`config.mk`:
```
export PLATFORM = ihp-sg13g2
export DESIGN_NAME = phy_reset_seq
export DESIGN_NICKNAME = d
export VERILOG_FILES = /design/src/rtl/phy_reset_seq.sv
export SDC_FILE = /design/constraint.sdc
export NUM_CORES = 1
export LEC_CHECK = 0
export ABC_CLOCK_PERIOD_IN_PS = 2600
export BUFFER_PORTS_ARGS = -buffer_cell sg13g2_buf_2
export CELL_PAD_IN_SITES_DETAIL_PLACEMENT = 1
export CELL_PAD_IN_SITES_GLOBAL_PLACEMENT = 2
export CORE_ASPECT_RATIO = 1.2
export CORE_MARGIN = 22
export CORE_UTILIZATION = 35
export CTS_CLUSTER_DIAMETER = 150
export DETAILED_ROUTE_END_ITERATION = 8
export PLACE_DENSITY = 0.72
export SLEW_MARGIN = 20
export SYNTH_ARGS = -nofsm -noshare
export SYNTH_HDL_FRONTEND = slang
export SYNTH_SLANG_ARGS = --single-unit
export TNS_END_PERCENT = 20
```
`constraint.sdc`:
```
create_clock -name clk -period 2.6 [get_ports clk]
set_input_delay 0.26 -clock clk [delete_from_list [all_inputs] [get_ports clk]]
set_output_delay 0.26 -clock clk [all_outputs]
set_load 0.005 [all_outputs]
```
`src/rtl/phy_reset_seq.sv`:
```
// Power-up and restart sequencer for the RTL8211EG hardware reset pin.
// Holds phy_rstn low for RST_LEN cycles, then waits WAIT_LEN cycles before reporting ready.
`timescale 1ns/1ps
module phy_reset_seq #(
    parameter int RST_LEN  = 500000,
    parameter int WAIT_LEN = 1500000,
    parameter int CNT_W    = 22
) (
    input  logic       clk,
    input  logic       rst,
    input  logic       sreset,
    input  logic       block,
    input  logic       csr_pr,
    output logic       phy_rstn,
    output logic       phy_rdy,
    output logic       busy,
    output logic       done,
    output logic [3:0] rcnt
);

    typedef enum logic [1:0] {
        ST_ASSERT,
        ST_WAIT,
        ST_READY
    } state_t;

    localparam logic [CNT_W-1:0] RST_LAST  = CNT_W'(RST_LEN - 1);
    localparam logic [CNT_W-1:0] WAIT_LAST = CNT_W'(WAIT_LEN - 1);

    state_t           state;
    state_t           state_next;
    logic [CNT_W-1:0] cnt;
    logic [CNT_W-1:0] cnt_next;
    logic             restart;
    logic             phy_rstn_next;
    logic             phy_rdy_next;
    logic             busy_next;
    logic             done_next;

    // A soft reset always restarts; a CSR request only counts while no soft reset is pending.
    assign restart = sreset | (csr_pr & ~block);

    always_ff @(posedge clk or posedge rst) begin
        if (rst) begin
            state <= ST_ASSERT;
            cnt   <= '0;
            rcnt  <= 4'd0;
        end else begin
            state <= state_next;
            cnt   <= cnt_next;
            if (restart && rcnt != 4'hF) begin
                rcnt <= rcnt + 4'd1;
            end
        end
    end

    always_comb begin
        state_next = state;
        cnt_next   = '0;
        if (restart) begin
            state_next = ST_ASSERT;
            cnt_next   = '0;
        end else begin
            case (state)
                ST_ASSERT: begin
                    if (cnt == RST_LAST) begin
                        state_next = ST_WAIT;
                    end else begin
                        cnt_next = cnt + CNT_W'(1);
                    end
                end
                ST_WAIT: begin
                    if (cnt == WAIT_LAST) begin
                        state_next = ST_READY;
                    end else begin
                        cnt_next = cnt + CNT_W'(1);
                    end
                end
                ST_READY: begin
                    state_next = ST_READY;
                end
                default: begin
                    state_next = ST_ASSERT;
                end
            endcase
        end
    end

    // Outputs are decoded from the next state so they land in flops aligned with the state register.
    always_comb begin
        phy_rstn_next = (state_next != ST_ASSERT);
        busy_next     = (state_next != ST_READY);
        phy_rdy_next  = (state_next == ST_READY);
        done_next     = (state_next == ST_READY) && (state != ST_READY);
    end

    always_ff @(posedge clk or posedge rst) begin
        if (rst) begin
            phy_rstn <= 1'b0;
            busy     <= 1'b1;
            phy_rdy  <= 1'b0;
            done     <= 1'b0;
        end else begin
            phy_rstn <= phy_rstn_next;
            busy     <= busy_next;
            phy_rdy  <= phy_rdy_next;
            done     <= done_next;
        end
    end

endmodule

```
==> results of run 1 <==
[through the flow]
step | power [mW] | instances
global placement | 0.669 | 168
floorplan | 0.661 | 154
finish | 0.901 | 178
detailed placement | 0.670 | 168
CTS | 0.910 | 178
global route | 0.932 | 178
[registers in the layout, summed over array words and instances (netlist names)]
| signal | count |
|---|---|
| phy_rstn | 1 |
| cnt | 22 |
| busy | 1 |
| phy_rdy | 1 |
| state | 1 |
| rcnt | 4 |
| done | 1 |
[power by group through the flow]
stage	combinational (mW)	clock (mW)	sequential [mW]
floorplan	0.0145	0	0.647
global placement	0.0222	0	0.647
detailed placement	0.0228	0	0.647
CTS	0.0229	0.247	0.640
global route	0.0251	0.267	0.640
finish	0.0219	0.239	0.640
[cells in the mapped netlist, types with 3 or more instances]
cell type and number:
dfrbpq_1 31, nor2_1 27, xor2_1 14, nand3_1 12, nand4_1 9, inv_1 8
nand2_1 7, a21oi_1 6, or2_1 5, xnor2_1 5, nor3_1 4, buf_1 3
nor2b_1 3
[worst reg2reg max path: stages, from the launching register on]
cell and delay, ns:
dfrbpq_1 0.23, nand4_1 0.35, or4_1 0.29, o21ai_1 0.29, a21o_2 0.20, a21oi_1 0.05
[placed cells by master, fill, tap and decap left out]
cell type  synthesis  routed
buf_2              0      12
xnor2_1            5       5
or2_1              5       5
o21ai_1            2       2
a21o_2             1       1
nor2_1            27      27
nor2b_1            3       3
dfrbpq_1          31      31
a21oi_1            6       6
nand4_1            9       9
inv_1              8       9
mux2_1             1       1
nand3_1           12      12
nand3b_1           1       1
nand2_1            7       7
and3_1             1       1
and4_1             2       2
nor4_2             2       2
xor2_1            14      14
nand2b_1           2       2
or4_1              2       2
and2_1             2       2
buf_4              1       9
a21o_1             1       1
buf_1              3       7
nor4_1             1       1
nor3_1             4       4
[layer usage]
metal / vias up / global-route usage
Metal5: - / 0
Metal3: 11 / 0.0560
Metal1: 594 / -
Metal4: 0 / 0
Metal2: 516 / 0.114
[cell type report]
class | count | area [um^2]
fillers | 552 | 4630
flip-flops and latches | 31 | 1520
multi-input cells | 110 | 1130
repair buffers | 19 | 160
clock buffers | 9 | 131
inverters | 8 | 43.5
clock inverters | 1 | 5.44
[logic make-up after synthesis]
group                  count (synthesis)  synth area share
flip-flops                            31             0.552
buffers and inverters                 13            0.0376
XOR/XNOR                              19             0.100
AO/OA/AOI/OAI                         10            0.0363
AND/OR/NAND/NOR                       80             0.268
multiplexers                           1           0.00659
[worst min path at each step]
stage                           from                end  slack (ns)  cells past startpoint
global route                     rst  cnt[11]$_DFF_PP0_        0.28                      2
CTS                              rst  cnt[10]$_DFF_PP0_        0.28                      2
floorplan           cnt[0]$_DFF_PP0_   cnt[0]$_DFF_PP0_        0.28                      1
detailed placement  cnt[0]$_DFF_PP0_   cnt[0]$_DFF_PP0_        0.31                      1
finish                           rst  cnt[11]$_DFF_PP0_        0.28                      2
global placement    cnt[0]$_DFF_PP0_   cnt[0]$_DFF_PP0_        0.30                      1
==> metrics.txt, run 1 <==
synth top area cells=dfrbpq_1, xor2_1, nor2_1; fin worst setup slack=1.09 ns; CP startpoint=cnt[0]$_DFF_PP0_; combinational power share=0.024; yosys warns=1; synthesized area=0.00275 mm^2; H-Tree Depth=3; Root Driver=buf_4; Final Hold Vio Count=0; grt ovf=0; Metal2 wire length=2800 um; initial core utilization=0.361; Synth Net Count=159; register area share after synthesis=0.552; worst hold path type=primary input to async pin; initial antenna violation count=0; Finish-stage setup viols=0; Seq pwr share=0.710; CTS tree=done; # Taps=0; CP Buf/Inv Count=0; DIE AREA=0.0176 mm^2; status=completed; Top Metal Used=Metal4; vias per cell=6.30; # Max-Cap Violations=0; critical-path maximum fanout=6; switching share of power=0.142; routed vias=1121; Iteration-0 DRC Markers=39; Worst Skew=0.00230 ns; core area=0.00762 mm^2; Max clock buf depth=2; Slew @ Worst Pin=0.364 ns; Mean Syn Cell Area=17.9 um^2; CTS buffer count=9; WP data arrival=1.62 ns; WS Path Type=flop to flop; Metal4 routed wirelength=32 um; required time worst endpoint=2.71 ns; CP endpoint kind=flop; Slew Limit Fails=0; First-pass DRT Iterations=4; row count=25; clock group share of total power=0.265; DR DRC count=0; first-pass GRT wire length=7500 um; ratio of cells with drive above 1 in the final layout=0.135; minimum clock period=1.51 ns; r2r endpoint=cnt[13]$_DFF_PP0_; clk slew on worst S/H paths=0.04 ns; Switch Pwr=0.128 mW; slowest CP cell=nand4_1; biggest cell delay along the critical path=0.35 ns; fin area=0.00299 mm^2; Hold-fix buffers, CTS=0; pre-CTS setup slack=1.07 ns; post-cts sizing count=0; largest net degree at the start of global routing=9; FF-to-FF Start=cnt[0]$_DFF_PP0_; CP cell instances=nand4_1 > or4_1 > o21ai_1 > a21o_2 > a21oi_1; RePlAce Congestion=0.488; DP Area=0.00285 mm^2; Routed wire per std cell=26.0 um; Ant. Diodes=0; Max Clock Freq=0.662 GHz; Metal3 wire length=1790 um; Worst Setup EP=cnt[13]$_DFF_PP0_; internal power=0.773 mW; leading area contributor after synthesis=dfrbpq_1; RSZ-0062 raised after global routing=no; crit path launch type=flop; Total GRT Usage=0.0405; fin crit share=0.581; cells on worst reg2reg path=5; IO buf count=12; antenna-violating nets left=0; Top delay family on crit path=simple AND/OR/NAND/NOR gates; maximum vdd drop=1.43 mV; postcts setup bufs=0; Leak=281 nW; total wire length=4620 um; main flop type after synthesis=dfrbpq_1; Syn Inst Count=154; synthesis-stage register bit count=31; clock latency on the worst-skew pair=0.22 ns; Post-layout nets=184; die width=125 um; TNS Setup=0 ns; vias in the first global route=1172; clk sinks=31; max-fanout violation count=0; Layout area overhead=8.57%; Cell Pwr Density=302 mW/mm^2; I/O Pins=13; R2R Setup Slk=1.09 ns; die height=141 um; CP Depth=5; post-layout util=0.392; Synth top area share=0.552; Netlist cell types=27; WHS=0.282 ns; Slew headroom=0.855; Final HPWL DP=3490 um
Power figures use the tool's default switching activity.
==> run 2, diff against run 1 <==
- ABC_CLOCK_PERIOD_IN_PS: 2600 -> 1450
- clock period: 2.6 -> 1.45 ns (I/O delays scaled with it)
==> run 2 against run 1 <==
  * Fmax up 16%
  * Worst setup slack lost 0.94 ns
  * Power rose by 78%
  * Via count decreased by 0.89%
  * Clock power rose by 75%
  * Hold slack worse by 0.031 ns
  * Wire length rose by 3.9%
  * First-iteration DRC count rose by 31%
==> metrics.txt, run 2 (synthesis results as in run 1) <==
Cell Pwr Density=532 mW/mm^2 (was 302 mW/mm^2); CP Buf/Inv Count=1 (was 0); biggest cell delay along the critical path=0.24 ns (was 0.35 ns); antenna-violating nets left=0 (unchanged); fin crit share=0.898 (was 0.581); Slew Limit Fails=0 (unchanged); TNS Setup=0 ns (unchanged); first-pass GRT wire length=7710 um (was 7500 um); ratio of cells with drive above 1 in the final layout=0.143 (was 0.135); worst hold path type=primary input to async pin (unchanged); die height=141 um (unchanged); IO buf count=12 (unchanged); row count=25 (unchanged); clock latency on the worst-skew pair=0.22 ns (about the same); minimum clock period=1.30 ns (was 1.51 ns); status=completed (unchanged); CTS tree=done (unchanged); Total GRT Usage=0.0409 (was 0.0405); clk slew on worst S/H paths=0.04 ns (about the same); Slew headroom=0.903 (was 0.855); Metal3 wire length=1840 um (was 1790 um); max-fanout violation count=0 (unchanged); Iteration-0 DRC Markers=51 (was 39); Leak=283 nW (was 281 nW); Top delay family on crit path=simple AND/OR/NAND/NOR gates (unchanged); WS Path Type=flop to flop (unchanged); Worst Skew=0.00341 ns (was 0.00230 ns); RSZ-0062 raised after global routing=no (unchanged); CP endpoint kind=flop (unchanged); die width=125 um (unchanged); largest net degree at the start of global routing=9 (unchanged); core area=0.00762 mm^2 (unchanged); Max Clock Freq=0.768 GHz (was 0.662 GHz); First-pass DRT Iterations=4 (unchanged); CTS buffer count=9 (unchanged); initial core utilization=0.361 (unchanged); grt ovf=0 (unchanged); Largest regs=cnt x22, rcnt x4 (unchanged); Layout area overhead=9.76% (was 8.57%); # Taps=0 (unchanged); initial antenna violation count=0 (unchanged); Root Driver=buf_4 (unchanged); I/O Pins=13 (unchanged); clk sinks=31 (unchanged); Hold-fix buffers, CTS=0 (unchanged); Final Hold Vio Count=0 (unchanged); Crit path top cell by count=nand4_1; required time worst endpoint=1.55 ns (was 2.71 ns); WHS=0.251 ns (was 0.282 ns); number of flip-flops in the largest register=22 (unchanged); DR DRC count=0 (unchanged); # Max-Cap Violations=0 (unchanged); Metal4 routed wirelength=38 um (was 32 um); vias in the first global route=1217 (was 1172); crit path launch type=flop (unchanged); total wire length=4800 um (was 4620 um); Ant. Diodes=0 (unchanged); slowest CP cell=dfrbpq_1 (was nand4_1); RePlAce Congestion=0.488 (about the same); Biggest register=cnt (unchanged); pre-CTS setup slack=0.0577 ns (was 1.07 ns); maximum vdd drop=2.46 mV (was 1.43 mV); DIE AREA=0.0176 mm^2 (unchanged); commonest non-fill, non-tap cell in the layout=dfrbpq_1 (unchanged); H-Tree Depth=3 (unchanged); Post-layout nets=188 (was 184); CP cell instances=nand4_1 > nor4_2 > buf_2 > nand4_1 > xor2_1 > nor2_1 (was nand4_1 > or4_1 > o21ai_1 > a21o_2 > a21oi_1); Slew @ Worst Pin=0.243 ns (was 0.364 ns); Routed wire per std cell=26.4 um (was 26.0 um); commonest cells after routing, fill and taps aside=dfrbpq_1, nor2_1, xor2_1, buf_2, nand3_1 (was dfrbpq_1, nor2_1, xor2_1); routed vias=1111 (was 1121); Metal2 wire length=2930 um (was 2800 um); WP data arrival=1.40 ns (was 1.62 ns); vias per cell=6.10 (was 6.30); Max clock buf depth=2 (unchanged); critical-path maximum fanout=8 (was 6); fin worst setup slack=0.148 ns (was 1.09 ns); Top Metal Used=Metal4 (unchanged); Final HPWL DP=3730 um (was 3490 um); Finish-stage setup viols=0 (unchanged)
==> run 2: changes by cell type in the layout (fill, tap and decap cells not counted) <==
cell and delta:
buf_2 +2, buf_1 +2
==> run 2: power breakdown <==
part,switching [mW],internal [mW]
logic,0.0274,0.0137
clock network,0.189,0.228
registers,0.00375,1.14
total,0.220,1.39
==> run 2: what timing repair did <==
item	in CTS	in global routing
resized for setup	0	1
setup buffers	0	1
endpoints found under the setup margin	0	2
==> run 2: layout make-up <==
| class | instances | area, um^2 |
|---|---|---|
| multi-input cells | 110 | 1130 |
| fillers | 537 | 4600 |
| inverters | 8 | 43.5 |
| clock inverters | 1 | 5.44 |
| flip-flops and latches | 31 | 1520 |
| clock buffers | 9 | 131 |
| repair buffers | 23 | 192 |
==> run 2: per-layer routing <==
metal	track usage	vias up
Metal3	0.0582	4
Metal1	-	602
Metal2	0.110	505
Metal4	0.00272	0
Metal5	0	-
==> run 2: per-stage QoR <==
step,cells,cell area (um^2),utilization,power (mW)
after floorplan,154,2750,-,1.19
after global placement,171,2870,0.377,1.20
after detailed placement,171,2870,0.377,1.20
after CTS,181,3010,0.395,1.62
after global routing,182,3020,0.396,1.65
final,182,3020,0.396,1.61
==> run 2: path summary, 6_finish.rpt <==
path,startpoint,to,slack [ns],cells after the start
worst max-delay path,cnt[5]$_DFF_PP0_,cnt[15]$_DFF_PP0_,0.15,6
worst min-delay path,rst,cnt[10]$_DFF_PP0_,0.25,2
worst min register to register,cnt[0]$_DFF_PP0_,cnt[0]$_DFF_PP0_,0.33,1
min in group clk,sreset,cnt[13]$_DFF_PP0_,0.27,5
max in group asynchronous,rst,rcnt[1]$_DFFE_PP0P_,0.79,4
worst max register to register,cnt[5]$_DFF_PP0_,cnt[15]$_DFF_PP0_,0.15,6
